**src/rtl/pcm_out_writer_if.sv**
```systemverilog
// Sample-pair stream from the synthesis filterbank into the PCM output writer.
interface pcm_out_writer_if #(
  parameter int DATA_W = 16
);
  logic              in_valid;
  logic              in_ready;
  logic [DATA_W-1:0] in_ch0;
  logic [DATA_W-1:0] in_ch1;

  modport master (output in_valid, output in_ch0, output in_ch1, input in_ready);
  modport slave  (input in_valid, input in_ch0, input in_ch1, output in_ready);
endinterface

```
**src/rtl/pcm_out_writer.sv**
```systemverilog
// Producer side of the stereo PCM circular output buffer: writes L/R pairs, tracks fill against the
// consumer read address, gates playback start and resynchronises after consumer underruns.
module pcm_out_writer #(
  parameter int ADDR_W      = 10,
  parameter int DATA_W      = 16,
  parameter int WR_START    = 448,
  parameter int PRIME_LEVEL = 576
) (
  input  logic              clk,
  input  logic              rst_n,
  pcm_out_writer_if.slave   pcm,
  input  logic              flush,
  input  logic [ADDR_W-1:0] rd_addr,
  output logic              wr_en,
  output logic [ADDR_W-1:0] wr_addr,
  output logic [DATA_W-1:0] wr_d_ch0,
  output logic [DATA_W-1:0] wr_d_ch1,
  output logic [ADDR_W-1:0] fill,
  output logic              buf_full,
  output logic              buf_empty,
  output logic              primed,
  output logic [7:0]        underrun_cnt
);

  localparam logic [ADDR_W-1:0] WR_START_V    = ADDR_W'(WR_START);
  localparam logic [ADDR_W-1:0] PRIME_LEVEL_V = ADDR_W'(PRIME_LEVEL);

  typedef enum logic [1:0] {IDLE, PRIME, RUN} state_t;

  state_t            state;
  logic [ADDR_W-1:0] wr_ptr;
  logic [ADDR_W-1:0] rd_prev;
  logic [ADDR_W-1:0] fill_prev;
  logic              ready;
  logic              accept;
  logic              adv;
  logic              underrun;

  // One slot stays unused so that a full buffer never aliases an empty one.
  always_comb begin
    fill      = wr_ptr - rd_addr;
    buf_full  = (fill == '1);
    buf_empty = (fill == '0);
    ready     = !buf_full && !flush;
    accept    = pcm.in_valid && ready;
    adv       = (rd_addr != rd_prev);
    underrun  = (state == RUN) && adv && (fill_prev == '0) && !flush;
  end

  assign pcm.in_ready = ready;

  always_ff @(posedge clk) begin
    if (!rst_n) begin
      state        <= IDLE;
      wr_ptr       <= WR_START_V;
      rd_prev      <= rd_addr;
      fill_prev    <= '0;
      wr_en        <= 1'b0;
      wr_addr      <= '0;
      wr_d_ch0     <= '0;
      wr_d_ch1     <= '0;
      primed       <= 1'b0;
      underrun_cnt <= 8'd0;
    end else begin
      rd_prev   <= rd_addr;
      fill_prev <= fill;
      wr_en     <= accept;
      // A pair accepted alongside an underrun lands at the resynchronised read position.
      if (accept) begin
        wr_addr  <= underrun ? rd_addr : wr_ptr;
        wr_d_ch0 <= pcm.in_ch0;
        wr_d_ch1 <= pcm.in_ch1;
      end
      if (flush) begin
        wr_ptr <= rd_addr;
        state  <= IDLE;
        primed <= 1'b0;
      end else if (underrun) begin
        wr_ptr <= rd_addr + ADDR_W'(accept);
        state  <= PRIME;
        primed <= 1'b0;
        if (underrun_cnt != 8'hFF) underrun_cnt <= underrun_cnt + 8'd1;
      end else begin
        if (accept) wr_ptr <= wr_ptr + ADDR_W'(1);
        case (state)
          IDLE: if (accept) state <= PRIME;
          PRIME: begin
            if (fill >= PRIME_LEVEL_V) begin
              state  <= RUN;
              primed <= 1'b1;
            end
          end
          RUN:     ;
          default: state <= IDLE;
        endcase
      end
    end
  end

endmodule

```
**src/flat_wrapper.sv**
```systemverilog
// flat-port wrapper written by rule: the top's interface ports become plain ports
module pcm_out_writer_flat 
#(
  parameter int ADDR_W      = 10,
  parameter int DATA_W      = 16,
  parameter int WR_START    = 448,
  parameter int PRIME_LEVEL = 576
)
  (clk, rst_n, flush, rd_addr, wr_en, wr_addr, wr_d_ch0, wr_d_ch1, fill, buf_full, buf_empty, primed, underrun_cnt, pcm_in_valid, pcm_in_ch0, pcm_in_ch1, pcm_in_ready);
  pcm_out_writer_if #(.DATA_W(DATA_W)) pcm_i ();
  input  logic clk;
  input  logic rst_n;
  input  logic flush;
  input  logic [ADDR_W-1:0] rd_addr;
  output logic wr_en;
  output logic [ADDR_W-1:0] wr_addr;
  output logic [DATA_W-1:0] wr_d_ch0;
  output logic [DATA_W-1:0] wr_d_ch1;
  output logic [ADDR_W-1:0] fill;
  output logic buf_full;
  output logic buf_empty;
  output logic primed;
  output logic [7:0] underrun_cnt;
  input wire logic [$bits(pcm_i.in_valid)-1:0] pcm_in_valid;
  input wire logic [$bits(pcm_i.in_ch0)-1:0] pcm_in_ch0;
  input wire logic [$bits(pcm_i.in_ch1)-1:0] pcm_in_ch1;
  output wire logic [$bits(pcm_i.in_ready)-1:0] pcm_in_ready;
  assign pcm_i.in_valid = pcm_in_valid;
  assign pcm_i.in_ch0 = pcm_in_ch0;
  assign pcm_i.in_ch1 = pcm_in_ch1;
  assign pcm_in_ready = pcm_i.in_ready;
  pcm_out_writer #(.ADDR_W(ADDR_W), .DATA_W(DATA_W), .WR_START(WR_START), .PRIME_LEVEL(PRIME_LEVEL)) u_core (.clk(clk), .rst_n(rst_n), .pcm(pcm_i), .flush(flush), .rd_addr(rd_addr), .wr_en(wr_en), .wr_addr(wr_addr), .wr_d_ch0(wr_d_ch0), .wr_d_ch1(wr_d_ch1), .fill(fill), .buf_full(buf_full), .buf_empty(buf_empty), .primed(primed), .underrun_cnt(underrun_cnt));
endmodule
```
**config.mk**
```make
export PLATFORM = ihp-sg13g2
export DESIGN_NAME = pcm_out_writer_flat
export DESIGN_NICKNAME = d
export VERILOG_FILES = /design/src/rtl/pcm_out_writer_if.sv /design/src/rtl/pcm_out_writer.sv /design/src/flat_wrapper.sv
export SDC_FILE = /design/constraint.sdc
export NUM_CORES = 1
export LEC_CHECK = 0
export ABC_AREA = 0
export BUFFER_PORTS_ARGS = -buffer_cell sg13g2_buf_2
export CORE_MARGIN = 24
export CORE_UTILIZATION = 30
export CTS_CLUSTER_SIZE = 6
export DETAILED_ROUTE_END_ITERATION = 16
export PLACE_DENSITY_LB_ADDON = 0.15
export SYNTH_ARGS = -nofsm -noshare
export SYNTH_HDL_FRONTEND = slang
export SYNTH_SLANG_ARGS = --single-unit
```
**constraint.sdc**
```tcl
create_clock -name clk -period 4.35 [get_ports clk]
set_input_delay 0.435 -clock clk [delete_from_list [all_inputs] [get_ports clk]]
set_output_delay 0.435 -clock clk [all_outputs]
set_load 0.05 [all_outputs]
```
**Word-level counts from Yosys, hierarchy flattened**

Cells that the tools add are included.

- Register bits after elaboration: 84
- Latch bits: 0
- Memory bits (writable): 0
- Bits in read-only memories: 0
- Bits of input ports: 46
- Output and inout port bits: 65
- Logic and storage cells: 54
- Memories kept: 0

- Add/subtract/negate cells: 4
- $mul: 0
- Div/mod/pow operators: 0
- Magnitude comparators: 1
- Eq/ne operators: 10
- Shifts and indexed selects: 0
- Muxes and demuxes: 8
- Bitwise gates (word level): 3
- Reduce and logical (&&, ||, !) cells: 17

Operators with widths:

| operator | number |
|---|---|
| $mux 10 | 4 |
| $logic_not 10->1 | 2 |
| $add 10x1->10 | 1 |
| $add 10x1->10 const B | 1 |
| $eq 10x10->1 const B | 1 |
| $ge 10x10->1 const B | 1 |
| $ne 10x10->1 | 1 |
| $sub 10x10->10 | 1 |
| $reduce_and 3->1 | 3 |
| $add 8x1->8 const B | 1 |
| $ne 8x8->1 const B | 1 |
| $ne 2x1->1 const B | 3 |
| $ne 3x1->1 const B | 2 |
| $pmux 2 s3 | 1 |
| $logic_and 1x1->1 | 5 |
| $mux 2 | 2 |
| $not 1->1 | 3 |
| $reduce_bool 3->1 | 1 |
| $reduce_or 3->1 | 1 |
| $eq 2x1->1 const B | 1 |
| $eq 2x2->1 const B | 1 |
| $logic_not 1->1 | 2 |
| $logic_not 2->1 | 1 |
| $reduce_and 2->1 | 1 |
| 2 further kinds | 2 |

**Longest topological paths before layout**

Gate-level depths: netlist of run 1.

- Word-level depth: 8
- Mapped depth: 17
- Mapped depth without buffers: 11

**Worst setup path after synthesis of run 1**

Ideal clock, no wire load.

- Path kind: input to output
- Start: input port rd_addr[1]
- End: output port pcm_in_ready
- Data arrival time: 2.469 ns
- Data required time: 3.915 ns
- Slack: 1.446 ns
- Stages: 12
- Path buffers: 3
- Path through: buf_8 -> nand2b_2 -> a221oi_1 -> buf_4 -> o21ai_1 -> buf_2 -> a21oi_2 -> a21oi_1 -> xor2_1 -> nand4_1 -> inv_1 -> nor2_1

- Cells in the longest elaborated chain, start to end: 4

Ends and longest elaborated chain:

| element | RTL line | text |
|---|---|---|
| start: declaration | flat_wrapper.sv:14 | `input logic [ADDR_W-1:0] rd_addr;` |
| $sub 10x10->10 | pcm_out_writer.sv:41 | `fill = wr_ptr - rd_addr;` |
| via fill[8] | flat_wrapper.sv:19 | `output logic [ADDR_W-1:0] fill;` |
| $eq 10x10->1 | pcm_out_writer.sv:42 | `buf_full = (fill == '1);` |
| via buf_full | flat_wrapper.sv:20 | `output logic buf_full;` |
| $logic_not 1->1 | pcm_out_writer.sv:44 | `ready = !buf_full && !flush;` |
| $logic_and 1x1->1 | pcm_out_writer.sv:44 |  |
| end: declaration | flat_wrapper.sv:27 | `output wire logic [$bits(pcm_i.in_ready)-1:0] pcm_in_ready;` |

The timed path passes the listed nets, and every way through them passes these cells.

**Final worst setup path of run 1**

- Start: register u_core.wr_ptr[0]
- End: output port pcm_in_ready

- Cells in the longest elaborated chain, start to end: 4

Ends and longest elaborated chain:

| element | RTL line | text |
|---|---|---|
| start: declaration | pcm_out_writer.sv:31 | `logic [ADDR_W-1:0] wr_ptr;` |
| start signal: assignment | pcm_out_writer.sv:75 | `wr_ptr <= rd_addr;` |
| start signal: assignment | pcm_out_writer.sv:79 | `wr_ptr <= rd_addr + ADDR_W'(accept);` |
| start signal: assignment | pcm_out_writer.sv:84 | `if (accept) wr_ptr <= wr_ptr + ADDR_W'(1);` |
| $sub 10x10->10 | pcm_out_writer.sv:41 |  |
| $eq 10x10->1 | pcm_out_writer.sv:42 |  |
| $logic_not 1->1 | pcm_out_writer.sv:44 |  |
| $logic_and 1x1->1 | pcm_out_writer.sv:44 |  |

Every way passes these cells.

==> run summary, run 1 <==
• outcome: complete, but fails checks
• violations in the final reports: max-fanout violations
• TritonCTS clock tree: done
• number of antenna violations at the first check in global routing: 0
• Min-Delay Path Class: in -> reg
• number of max-fanout violations in the final report: 1
• Ys Warns: 1
• Overall Power: 2.240 mW
• Relative slew margins: 86.10%
• Chip Height: 221.6 um
• final critical delay including setup and external delays: 3.001 ns
• average via count per standard cell: 5.481
• worst-path fanout max: 8
• final weighted congestion of routability-driven global placement: 0.5058
• hold-critical path depth: 1
• setup repair after global routing missed its margin: no
• antenna violation net count after detailed routing: 0
• total negative slack for setup checks: 0 ns
• maximum cell stage delay along the critical path: 0.32 ns
• count of state elements after synthesis: 84
• Synth Area per Inst: 16.59 um^2
• worst reg2reg path endpoint: u_core.wr_d_ch1[12]$_SDFFE_PN0P_
• Antenna Diode Count: 0
• Std-Cell Core Area: 29470 um^2
• Initial Utilization: 30.68%
• number of top-level pins: 111
• estimated wirelength of the detail-placed design: 17460 um
• number of setup violations in the final report: 0
• post-layout net count: 799
• number of hold buffers added after cts: 0
• number of unique standard cell types used by synthesis: 34
• count of port buffers added during placement: 110
• chain of cells forming the critical path: nor2b_2, a221oi_1, o21ai_1, buf_1, a21oi_2, a21oi_1, xor2_1, nand4_1, inv_1, nor2_1, buf_2
• # Post-CTS Setup Buffers: 0
• arrival time of data at the critical path endpoint: 2.57 ns
• clock sinks: 84
• vias in the first global route: 4650
• slew of the pin with the lowest slew margin: 0.3486 ns
• vias after detailed routing: 4182
• path type of the worst setup path: reg -> out
• share of synthesized area occupied by flip-flops and latches: 45.51%
• reg-to-reg startpoint: u_core.wr_ptr[0]$_SDFFE_PN0P_
• highest-delay cell along the critical path: dfrbpq_1
• filler cell count in the final layout: 1943
• CP required: 3.91 ns
• Routed WL per cell: 27.98 um
• number of buffers inserted during clock tree synthesis: 17
• post-synthesis cell area: 9043 um^2
• final hold violation count: 0
• Std-Cell Rows: 45
• final cycle utilization of the critical path: 68.98%
• Fin Hold WS: 0.2481 ns
• flop2flop setup slack: 1.56 ns
• Multi-input gate area: 4222 um^2
• Worst Reg2Reg Path Length in Cells: 13
• Max rail drop VDD: 3.547 mV
• Pwr Density: 200.3 nW/um^2
• clock tree root driver cell: buf_8
• pin count of the biggest net entering global routing: 17
• Achievable Freq: 333.3 MHz
• category of the worst setup path launch point: flip-flop
• number of cells produced by synthesis: 545
• post-CTS sizing: 0
• initial DRC count: 179
• ratio of cells with drive above 1 in the final layout: 17.56%
• overflow left after global routing: 0
• Worst setup EP type: output port
• clock-pin transition on the worst setup and hold timing paths: 0.03 ns
• Storage cell area: 4115 um^2
• Taps Inserted: 0
• fin. max-slew vios: 0
• total wirelength of the detailed-routed design: 21350 um
• wire length of the first global-routing pass: 32920 um
• leak pwr: 1188 nW
• drt pass-1 iters: 4
• Die Wd: 221.6 um
• clk_skew: 0.01790 ns
• origin of the worst min-delay path: rd_addr[3]
• number of max-cap violations: 0
• clock latency on the worst-skew pair: 0.31 ns
• Hold Path End: u_core.rd_prev[3]$_DFF_P_
• H-tree depth: 4
• synth-to-layout area growth: 23.66%
• DR DRC count: 0
• total die area: 49120 um^2
• overall global routing resource usage: 5.990%
• largest buffer count on any clock path: 2
metal layers:
metal | wire length (um) | GRT usage [%] | up-vias | share of wire (%)
Metal5 | 0 | 0 | - | 0
Metal4 | 154 | 0 | 0 | 0.72
Metal3 | 10280 | 10.28 | 40 | 48
Metal2 | 10920 | 14.05 | 1884 | 51
Metal1 | - | - | 2258 | -
cells in the final DEF (no fill, tap or decap), drive strengths merged:
cell type and count:
and4 3, nand3b 7, nand2 24, a21oi 36
o21ai 27, and2 52, nand4 6, nor4 7
or3 3, inv 31, a22oi 9, or2 9
nor2 42, buf 171, a21o 7, nand3 21
nor3 17, xnor2 12, and3 5, tiehi 84
a221oi 11, mux2 42, xor2 19, nor2b 18
dfrbpq 84, nand2b 16
cells in the mapped netlist, drive strengths merged:
| library cell | n | share of area [%] |
|---|---|---|
| nor2 | 42 | 3.4 |
| or3 | 3 | 0.42 |
| mux2 | 42 | 8.4 |
| xor2 | 19 | 3.0 |
| and3 | 5 | 0.70 |
| nor2b | 18 | 1.9 |
| and2 | 52 | 5.2 |
| o21ai | 27 | 2.7 |
| or2 | 9 | 0.90 |
| a22oi | 9 | 1.1 |
| nand2 | 24 | 2.0 |
| tiehi | 1 | 0.080 |
| buf | 48 | 6.6 |
| dfrbpq | 84 | 46 |
| nand3 | 21 | 2.1 |
| xnor2 | 12 | 1.9 |
| nand4 | 6 | 0.72 |
| a21o | 7 | 0.98 |
| a21oi | 36 | 3.7 |
| nor4 | 7 | 0.84 |
| nand2b | 16 | 1.7 |
| inv | 19 | 1.1 |
| nand3b | 7 | 0.98 |
| and4 | 3 | 0.48 |
| a221oi | 11 | 1.8 |
| nor3 | 17 | 1.7 |
power breakdown:
group          switching, mW  internal, mW  total [mW]
sequential            0.0175          1.09        1.11
clock                  0.258         0.559       0.819
combinational          0.195         0.114       0.309
flip-flops by register name, summed over array words and instances (netlist names), 2 cells and up:
register             cells
u_core.wr_ptr           10
u_core.underrun_cnt      8
u_core.wr_d_ch1         16
u_core.state             2
u_core.rd_prev          10
u_core.wr_d_ch0         16
u_core.wr_addr          10
u_core.fill_prev        10
worst max-delay path: cells and delay by family (launching register included):
family          cells  cell delay, ns
compound gates      4            0.74
simple gates        3            0.49
xor+xnor            1            0.18
flops               1            0.32
buf+inv             3            0.52
area by class of cell:
| cell class | count | area share (%) |
|---|---|---|
| clock buffer | 17 | 6.701 |
| clock inverter | 12 | 0.5841 |
| timing repair buffer | 154 | 11.78 |
| multi-input combinational | 393 | 37.76 |
| tie | 84 | 5.452 |
| sequential | 84 | 36.80 |
| inverter | 19 | 0.9249 |
per-stage QoR:
stage                     utilization (%)  cell area (um^2)  setup slack [ns]  cells
final                               37.94             11180             1.349    763
after detailed placement            35.17             10370             1.272    734
after global placement              35.17             10370             1.396    734
after CTS                           37.94             11180             1.302    763
after floorplan                         -              9645             1.446    628
after global routing                37.94             11180            0.9965    763
cells by family (layout without fill, tap and decap cells):
group,after synthesis,in the layout,synth area share (%)
simple gates,230,230,23.01
compound gates,90,90,10.27
flops,84,84,45.51
buf+inv,67,202,7.725
mux,42,42,8.427
xor+xnor,31,31,4.976
other cells,1,84,0.08026
worst max path at each step:
| stage | startpoint | to | slack (ns) | depth (start not counted) |
|---|---|---|---|---|
| floorplan | rd_addr[1] | pcm_in_ready | 1.45 | 12 |
| global placement | rd_addr[1] | u_core.wr_d_ch1[9]$_SDFFE_PN0P_ | 1.40 | 14 |
| detailed placement | rd_addr[1] | u_core.wr_d_ch0[9]$_SDFFE_PN0P_ | 1.27 | 14 |
| CTS | u_core.wr_ptr[0]$_SDFFE_PN0P_ | pcm_in_ready | 1.30 | 11 |
| global route | u_core.wr_ptr[0]$_SDFFE_PN0P_ | pcm_in_ready | 1.0 | 11 |
| finish | u_core.wr_ptr[0]$_SDFFE_PN0P_ | pcm_in_ready | 1.35 | 11 |
No activity file was read; power rests on OpenSTA's default activity.
==> run 2, diff against run 1 <==
Settings changed: ABC_AREA 0 to 1.
Clock period 4.35 ns to 2.96 ns, I/O delays scaled along.
==> run summary, run 2 <==
• antenna violation net count after detailed routing: 0, unchanged
• total wirelength of the detailed-routed design: 19130 um, was 21350 um
• post-layout net count: 831, was 799
• number of setup violations in the final report: 0, unchanged
• number of top-level pins: 111, unchanged
• Fin Hold WS: 0.1122 ns, was 0.2481 ns
• DR DRC count: 0, unchanged
• Taps Inserted: 0, unchanged
• Min-Delay Path Class: in -> reg, unchanged
• most common cell in the synthesized netlist: inv_1, was dfrbpq_1
• final cycle utilization of the critical path: 84.45%
• Chip Height: 213.1 um, was 221.6 um
• violations in the final reports: max-fanout violations, unchanged
• arrival time of data at the critical path endpoint: 2.67 ns, was 2.57 ns
• part of the power in combinational logic: 12.9%, was 13.8%
• number of max-fanout violations in the final report: 1, unchanged
• vias in the first global route: 4219, was 4650
• net load switching power: 0.6933 mW, was 0.4712 mW
• Primary FF master, synth: dfrbpq_1, unchanged
• worst-path fanout max: 8, unchanged
• overall global routing resource usage: 5.754%, was 5.990%
• Worst setup EP type: flip-flop, was output port
• post-CTS sizing: 0, unchanged
• clock-pin transition on the worst setup and hold timing paths: 0.03 ns, about the same
• Routed WL per cell: 24.06 um, was 27.98 um
• Antenna Diode Count: 0, unchanged
• post-synthesis cell area: 8176 um^2, was 9043 um^2
• outcome: complete, but fails checks, unchanged
• ratio of cells with drive above 1 in the final layout: 18.49%, was 17.56%
• most common library cells after synthesis: 95 x inv_1, 84 x dfrbpq_1, 68 x nand2_1, 68 x o21ai_1, 63 x a21oi_1, was 84 x dfrbpq_1, 52 x and2_1, 42 x mux2_1, 42 x nor2_1, 34 x a21oi_1
• clock tree root driver cell: buf_8, unchanged
• final hold violation count: 0, unchanged
• Relative slew margins: 87.97%, was 86.10%
• commonest non-fill, non-tap cells in the layout: 112 x buf_2, 107 x inv_1, 84 x dfrbpq_1, 84 x tiehi, was 110 x buf_2, 84 x dfrbpq_1, 84 x tiehi, 52 x and2_1, 44 x buf_1
• leak pwr: 1048 nW, was 1188 nW
• clock sinks: 84, unchanged
• clock latency on the worst-skew pair: 0.30 ns, was 0.31 ns
• Max rail drop VDD: 10.42 mV, was 3.547 mV
• final weighted congestion of routability-driven global placement: 0.5525, was 0.5058
• path type of the worst setup path: reg -> reg, was reg -> out
• pin count of the biggest net entering global routing: 17, unchanged
• Inst Count DP: 766, was 734
• filler cell count in the final layout: 1774, was 1943
• top cells by area in the synthesized netlist: dfrbpq_1 50%, o21ai_1 7.5%, a21oi_1 7.0%, inv_1 6.3%, nand2_1 6.0%, was dfrbpq_1 46%, mux2_1 8.4%, and2_1 5.2%, a21oi_1 3.4%, nor2_1 3.4%
• number of antenna violations at the first check in global routing: 0, unchanged
• registers with the most flip-flops: u_core.wr_d_ch0 (16), u_core.wr_d_ch1 (16), unchanged
• H-tree depth: 4, unchanged
• overflow left after global routing: 0, unchanged
• internal cell power: 2.561 mW, was 1.768 mW
• number of max-cap violations: 0, unchanged
• TritonCTS clock tree: done, unchanged
• total negative slack for setup checks: 0 ns, unchanged
• largest buffer count on any clock path: 2, unchanged
• count of port buffers added during placement: 110, unchanged
• average via count per standard cell: 5.157, was 5.481
• number of cells produced by synthesis: 561, was 545
• slew of the pin with the lowest slew margin: 0.3017 ns, was 0.3486 ns
• category of the worst setup path launch point: flip-flop, unchanged
• sequential fraction of design power: 50.4%, was 49.7%
• drt pass-1 iters: 4, unchanged
• Pwr Density: 306.6 nW/um^2, was 200.3 nW/um^2
• setup repair after global routing missed its margin: no, unchanged
• estimated wirelength of the detail-placed design: 15890 um, was 17460 um
• synth-to-layout area growth: 29.87%, was 23.66%
• initial DRC count: 162, was 179
• Std-Cell Rows: 43, was 45
• CP required: 3.13 ns, was 3.91 ns
• number of hold buffers added after cts: 0, unchanged
• Switching Fraction: 21.30%, was 21.04%
• final standard cell count with taps included and fillers excluded: 795, was 763
• cell taking the most area after synthesis: dfrbpq_1, unchanged
• # Post-CTS Setup Buffers: 0, unchanged
• vias after detailed routing: 4100, was 4182
• Die Wd: 213.1 um, was 221.6 um
• fin. max-slew vios: 0, unchanged
• Initial Utilization: 30.55%, was 30.68%
• Synth Area per Inst: 14.57 um^2, was 16.59 um^2
• number of unique standard cell types used by synthesis: 27, was 34
• clk_skew: 0.01420 ns, was 0.01790 ns
• number of buffers inserted during clock tree synthesis: 17, unchanged
• Clk network pwr share: 36.7%, was 36.5%
• post-synth top area share: 50.33%, was 45.51%
• Achievable Freq: 400.1 MHz
• Ys Warns: 1, unchanged
• wire length of the first global-routing pass: 28760 um, was 32920 um
• Std-Cell Core Area: 26760 um^2, was 29470 um^2
• most common cell after layout, fill and taps aside: buf_2, unchanged
• share of synthesized area occupied by flip-flops and latches: 50.33%, was 45.51%
• count of state elements after synthesis: 84, unchanged
• total die area: 45400 um^2, was 49120 um^2
• final critical delay including setup and external delays: 2.500 ns
==> run 2: power groups by stage <==
stage / registers [mW] / logic [mW] / clock network [mW]
3_3_place_gp: 1.65 / 0.422 / 0
5_1_grt: 1.65 / 0.463 / 1.28
6_report: 1.64 / 0.421 / 1.19
4_1_cts: 1.64 / 0.425 / 1.23
2_1_floorplan: 1.71 / 0.235 / 0
3_5_place_dp: 1.65 / 0.423 / 0
==> run 2: cell families after synthesis <==
logic type	after synthesis	share of synthesized area (%)
and+or+nand+nor	177	18.18
xor gates and xnor gates	27	4.794
DFF	84	50.33
AOI/OAI and AO/OA	143	16.35
buffers and inverters	129	10.25
other	1	0.08877
==> run 2: final cells by class <==
type                    count  area, um^2  share of cell area [%]
clock buffers              17       749.3                   7.057
clock inverters            12       65.32                  0.6152
inverters                  98       542.5                   5.109
multi-input cells         347        3215                   30.28
flip-flops and latches     84        4115                   38.76
tie cells                  84       609.6                   5.742
repair buffers            153        1321                   12.44
==> run 2: path summary, 6_finish.rpt <==
| path | start | to | depth (start not counted) | slack, ns |
|---|---|---|---|---|
| hold / removal | rd_addr[3] | u_core.rd_prev[3]$_DFF_P_ | 1 | 0.11 |
| hold reg to reg | u_core.wr_d_ch0[4]$_SDFFE_PN0P_ | u_core.wr_d_ch0[4]$_SDFFE_PN0P_ | 2 | 0.28 |
| setup reg to reg | u_core.wr_ptr[1]$_SDFFE_PN0P_ | u_core.wr_d_ch1[0]$_SDFFE_PN0P_ | 20 | 0.46 |
| setup / recovery | u_core.wr_ptr[1]$_SDFFE_PN0P_ | u_core.wr_d_ch1[0]$_SDFFE_PN0P_ | 20 | 0.46 |
==> run 2: per-stage QoR <==
stage | power [mW] | instance area, um^2 | utilization [%] | setup WS [ns]
6_report | 3.255 | 10620 | 39.68 | 0.4603
5_1_grt | 3.389 | 10620 | 39.68 | 0.1173
4_1_cts | 3.297 | 10620 | 39.68 | 0.4724
3_5_place_dp | 2.077 | 9803 | 36.63 | 0.3896
3_3_place_gp | 2.075 | 9803 | 36.63 | 0.3853
2_1_floorplan | 1.941 | 8778 | - | 0.07078
==> run 2: critical path, stage by stage, from the launching register on <==
cell and delay, ns:
dfrbpq_1 0.23, inv_2 0.06, nand2_2 0.05, nor2b_1 0.17, xor2_1 0.23, inv_1 0.08
nor3_1 0.11, nand3_1 0.11, nor2_1 0.09, nand2_1 0.06, nor2_1 0.05, nor2b_1 0.12
nand2_2 0.07, inv_1 0.05, nor2_1 0.04, nand2_1 0.11, buf_1 0.17, buf_1 0.18
buf_1 0.19, o21ai_1 0.10, a21oi_1 0.08
==> run 2: routing by layer <==
layer,track usage [%],routed length [um],vias to the layer above
Metal5,0,0,-
Metal4,0.08748,578,0
Metal1,-,-,2257
Metal2,13.73,9849,1778
Metal3,9.624,8703,65
==> run 3, diff against run 2 <==
Settings changed: ABC_AREA 1 to 0.
Clock period 2.96 ns to 2.5 ns, I/O delays scaled along.
==> run summary, run 3 (synthesis gave the netlist of run 1 again) <==
• outcome: complete, but fails checks, unchanged
• violations in the final reports: max-fanout violations, unchanged
• clock tree root driver cell: buf_8, unchanged
• path type of the worst setup path: reg -> out, was reg -> reg
• clock latency on the worst-skew pair: 0.30 ns, about the same
• slew of the pin with the lowest slew margin: 0.4122 ns, was 0.3017 ns
• post-route setup slack: 0.1941 ns, was 0.4603 ns
• Worst setup EP type: output port, was flip-flop
• Worst Reg2Reg Path Length in Cells: 15, was 20
• hold-critical path depth: 1, unchanged
• antenna violation net count after detailed routing: 0, unchanged
• pin count of the biggest net entering global routing: 17, unchanged
• Initial Utilization: 30.68%, was 30.55%
• part of the power in combinational logic: 14.1%, was 12.9%
• final cycle utilization of the critical path: 92.24%
• depth of the critical timing path with buffers and inverters included: 13, was 20
• reg-to-reg startpoint: u_core.wr_ptr[2]$_SDFFE_PN0P_, was u_core.wr_ptr[1]$_SDFFE_PN0P_
• Switching Fraction: 21.28%, was 21.30%
• number of buffers inserted during clock tree synthesis: 17, unchanged
• highest-delay cell along the critical path: dfrbpq_1, unchanged
• final hold violation count: 0, unchanged
• vias in the first global route: 4702, was 4219
• Relative slew margins: 83.56%, was 87.97%
• chain of cells forming the critical path: inv_1, a221oi_1, buf_1, o21ai_1, buf_2, a21oi_2, a21oi_1, xor2_1, nand4_1, buf_4, inv_2, nor2_1, buf_2, was inv_2, nand2_2, nor2b_1, xor2_1, inv_1, nor3_1, nand3_1, nor2_1, nand2_1, nor2_1, nor2b_1, nand2_2, inv_1, nor2_1, nand2_1, buf_1, buf_1, buf_1, o21ai_1, a21oi_1
• most common cell after layout, fill and taps aside: buf_2, unchanged
• worst slack after detailed placement: 0.02897 ns, was 0.3896 ns
• estimated wirelength of the detail-placed design: 17600 um, was 15890 um
• origin of the worst min-delay path: rd_addr[8], was rd_addr[3]
• post-layout net count: 815, was 831
• number of max-cap violations: 0, unchanged
• internal cell power: 3.086 mW, was 2.561 mW
• Pwr Density: 345.0 nW/um^2, was 306.6 nW/um^2
• final weighted congestion of routability-driven global placement: 0.5139, was 0.5525
• flop2flop setup slack: 0.21 ns, was 0.46 ns
• Chip Height: 221.6 um, was 213.1 um
• arrival time of data at the critical path endpoint: 2.06 ns, was 2.67 ns
• number of top-level pins: 111, unchanged
• average via count per standard cell: 5.553, was 5.157
• Std-Cell Rows: 45, was 43
• sum of buffers and inverters on the critical path: 6, unchanged
• number of setup violations in the final report: 0, unchanged
• CP required: 2.25 ns, was 3.13 ns
• Die Wd: 221.6 um, was 213.1 um
• overall global routing resource usage: 6.057%, was 5.754%
• category of the worst setup path launch point: flip-flop, unchanged
• setup repair after global routing missed its margin: no, unchanged
• leak pwr: 1183 nW, was 1048 nW
• H-tree depth: 4, unchanged
• sequential fraction of design power: 49.3%, was 50.4%
• Antenna Diode Count: 0, unchanged
• initial DRC count: 222, was 162
• TritonCTS clock tree: done, unchanged
• Std-Cell Core Area: 29470 um^2, was 26760 um^2
• clk_skew: 0.004315 ns, was 0.01420 ns
• wire length of the first global-routing pass: 33000 um, was 28760 um
• count of port buffers added during placement: 110, unchanged
• registers with the most flip-flops: u_core.wr_d_ch0 (16), u_core.wr_d_ch1 (16), unchanged
• fin. max-slew vios: 0, unchanged
• number of antenna violations at the first check in global routing: 0, unchanged
• number of max-fanout violations in the final report: 1, unchanged
• Routed WL per cell: 27.83 um, was 24.06 um
• total wirelength of the detailed-routed design: 21680 um, was 19130 um
• number of hold buffers added after cts: 0, unchanged
• net load switching power: 0.8342 mW, was 0.6933 mW
• first element of the critical path: u_core.wr_ptr[2]$_SDFFE_PN0P_, was u_core.wr_ptr[1]$_SDFFE_PN0P_
• Metal3 wire length: 9945 um, was 8703 um
• Min-Delay Path Class: in -> reg, unchanged
• drt pass-1 iters: 4, unchanged
• Metal4 Routed Length: 595 um, was 578 um
• maximum cell stage delay along the critical path: 0.25 ns, was 0.23 ns
• overflow left after global routing: 0, unchanged
• WL Metal2: 11140 um, was 9849 um
• ratio of cells with drive above 1 in the final layout: 18.49%, about the same
• kind of cell with the highest combined delay on the critical path: buffers and inverters, was simple AND/OR/NAND/NOR gates
• vias after detailed routing: 4326, was 4100
• Overall Power: 3.921 mW, was 3.255 mW
• clock sinks: 84, unchanged
• Clk network pwr share: 36.6%, was 36.7%
• clock-pin transition on the worst setup and hold timing paths: 0.03 ns, about the same
• DR DRC count: 0, unchanged
• Max rail drop VDD: 5.924 mV, was 10.42 mV
• Achievable Freq: 433.7 MHz
• total die area: 49120 um^2, was 45400 um^2
• final critical delay including setup and external delays: 2.306 ns
• worst-path fanout max: 6, was 8
• commonest non-fill, non-tap cells in the layout: 115 x buf_2, 84 x dfrbpq_1, 84 x tiehi, 52 x and2_1, 51 x buf_1, was 112 x buf_2, 107 x inv_1, 84 x dfrbpq_1, 84 x tiehi
• largest buffer count on any clock path: 2, unchanged
• library cell appearing most often on the critical path: buf_2
• total negative slack for setup checks: 0 ns, unchanged
• Taps Inserted: 0, unchanged
• filler cell count in the final layout: 1929, was 1774
• synth-to-layout area growth: 25.68%, was 29.87%
[run 3: layout make-up]
cell class,instances,area [um^2],area share [%]
flip-flops and latches,84,4115,36.21
clock inverters,12,65.32,0.5747
inverters,19,105.2,0.9259
multi-input cells,393,4222,37.15
tie cells,84,609.6,5.364
repair buffers,170,1499,13.19
clock buffers,17,749.3,6.593
[run 3: worst reg2reg max path, stage delays in order (launching register included)]
cell and delay, ns:
dfrbpq_1 0.25, inv_1 0.08, a221oi_1 0.24, buf_1 0.12
o21ai_1 0.08, buf_2 0.11, a21o_1 0.12, a221oi_1 0.19
nand3b_1 0.12, nand3b_1 0.08, buf_1 0.13, nand2_2 0.14
buf_8 0.14, buf_2 0.14, mux2_1 0.16, and2_1 0.09
[run 3: power by group through the flow]
stage               clock network [mW]  registers [mW]  logic [mW]
finish                            1.43            1.93       0.553
global route                      1.52            1.94       0.611
CTS                               1.47            1.93       0.559
detailed placement                   0            1.95       0.557
global placement                     0            1.95       0.555
floorplan                            0            1.99       0.356
[run 3: timing repair]
action                                  in CTS  in global routing
setup buffers                                2                  3
endpoints found under the setup margin       2                  9
pin swaps                                    1                  2
resized for setup                            0                  2
[run 3: path summary, 6_finish.rpt]
path	to
hold reg to reg	u_core.wr_addr[2]$_SDFFE_PN0P_
setup reg to reg	u_core.wr_d_ch0[7]$_SDFFE_PN0P_
hold / removal	u_core.rd_prev[8]$_DFF_P_
setup / recovery	pcm_in_ready
[run 3: per-stage QoR]
stage	hold slack (ns)	utilization, %	cells	cell area (um^2)
2_1_floorplan	0.2822	-	628	9647
3_3_place_gp	0.2871	35.63	745	10500
3_5_place_dp	0.2864	35.63	745	10500
4_1_cts	0.05662	38.47	776	11340
5_1_grt	0.05440	38.56	779	11370
6_report	0.07070	38.56	779	11370
[run 3: metal layers]
metal | track usage, % | part of all wire (%)
Metal4 | 0.09017 | 2.7
Metal5 | 0 | 0
Metal2 | 14.39 | 51
Metal3 | 10.19 | 46
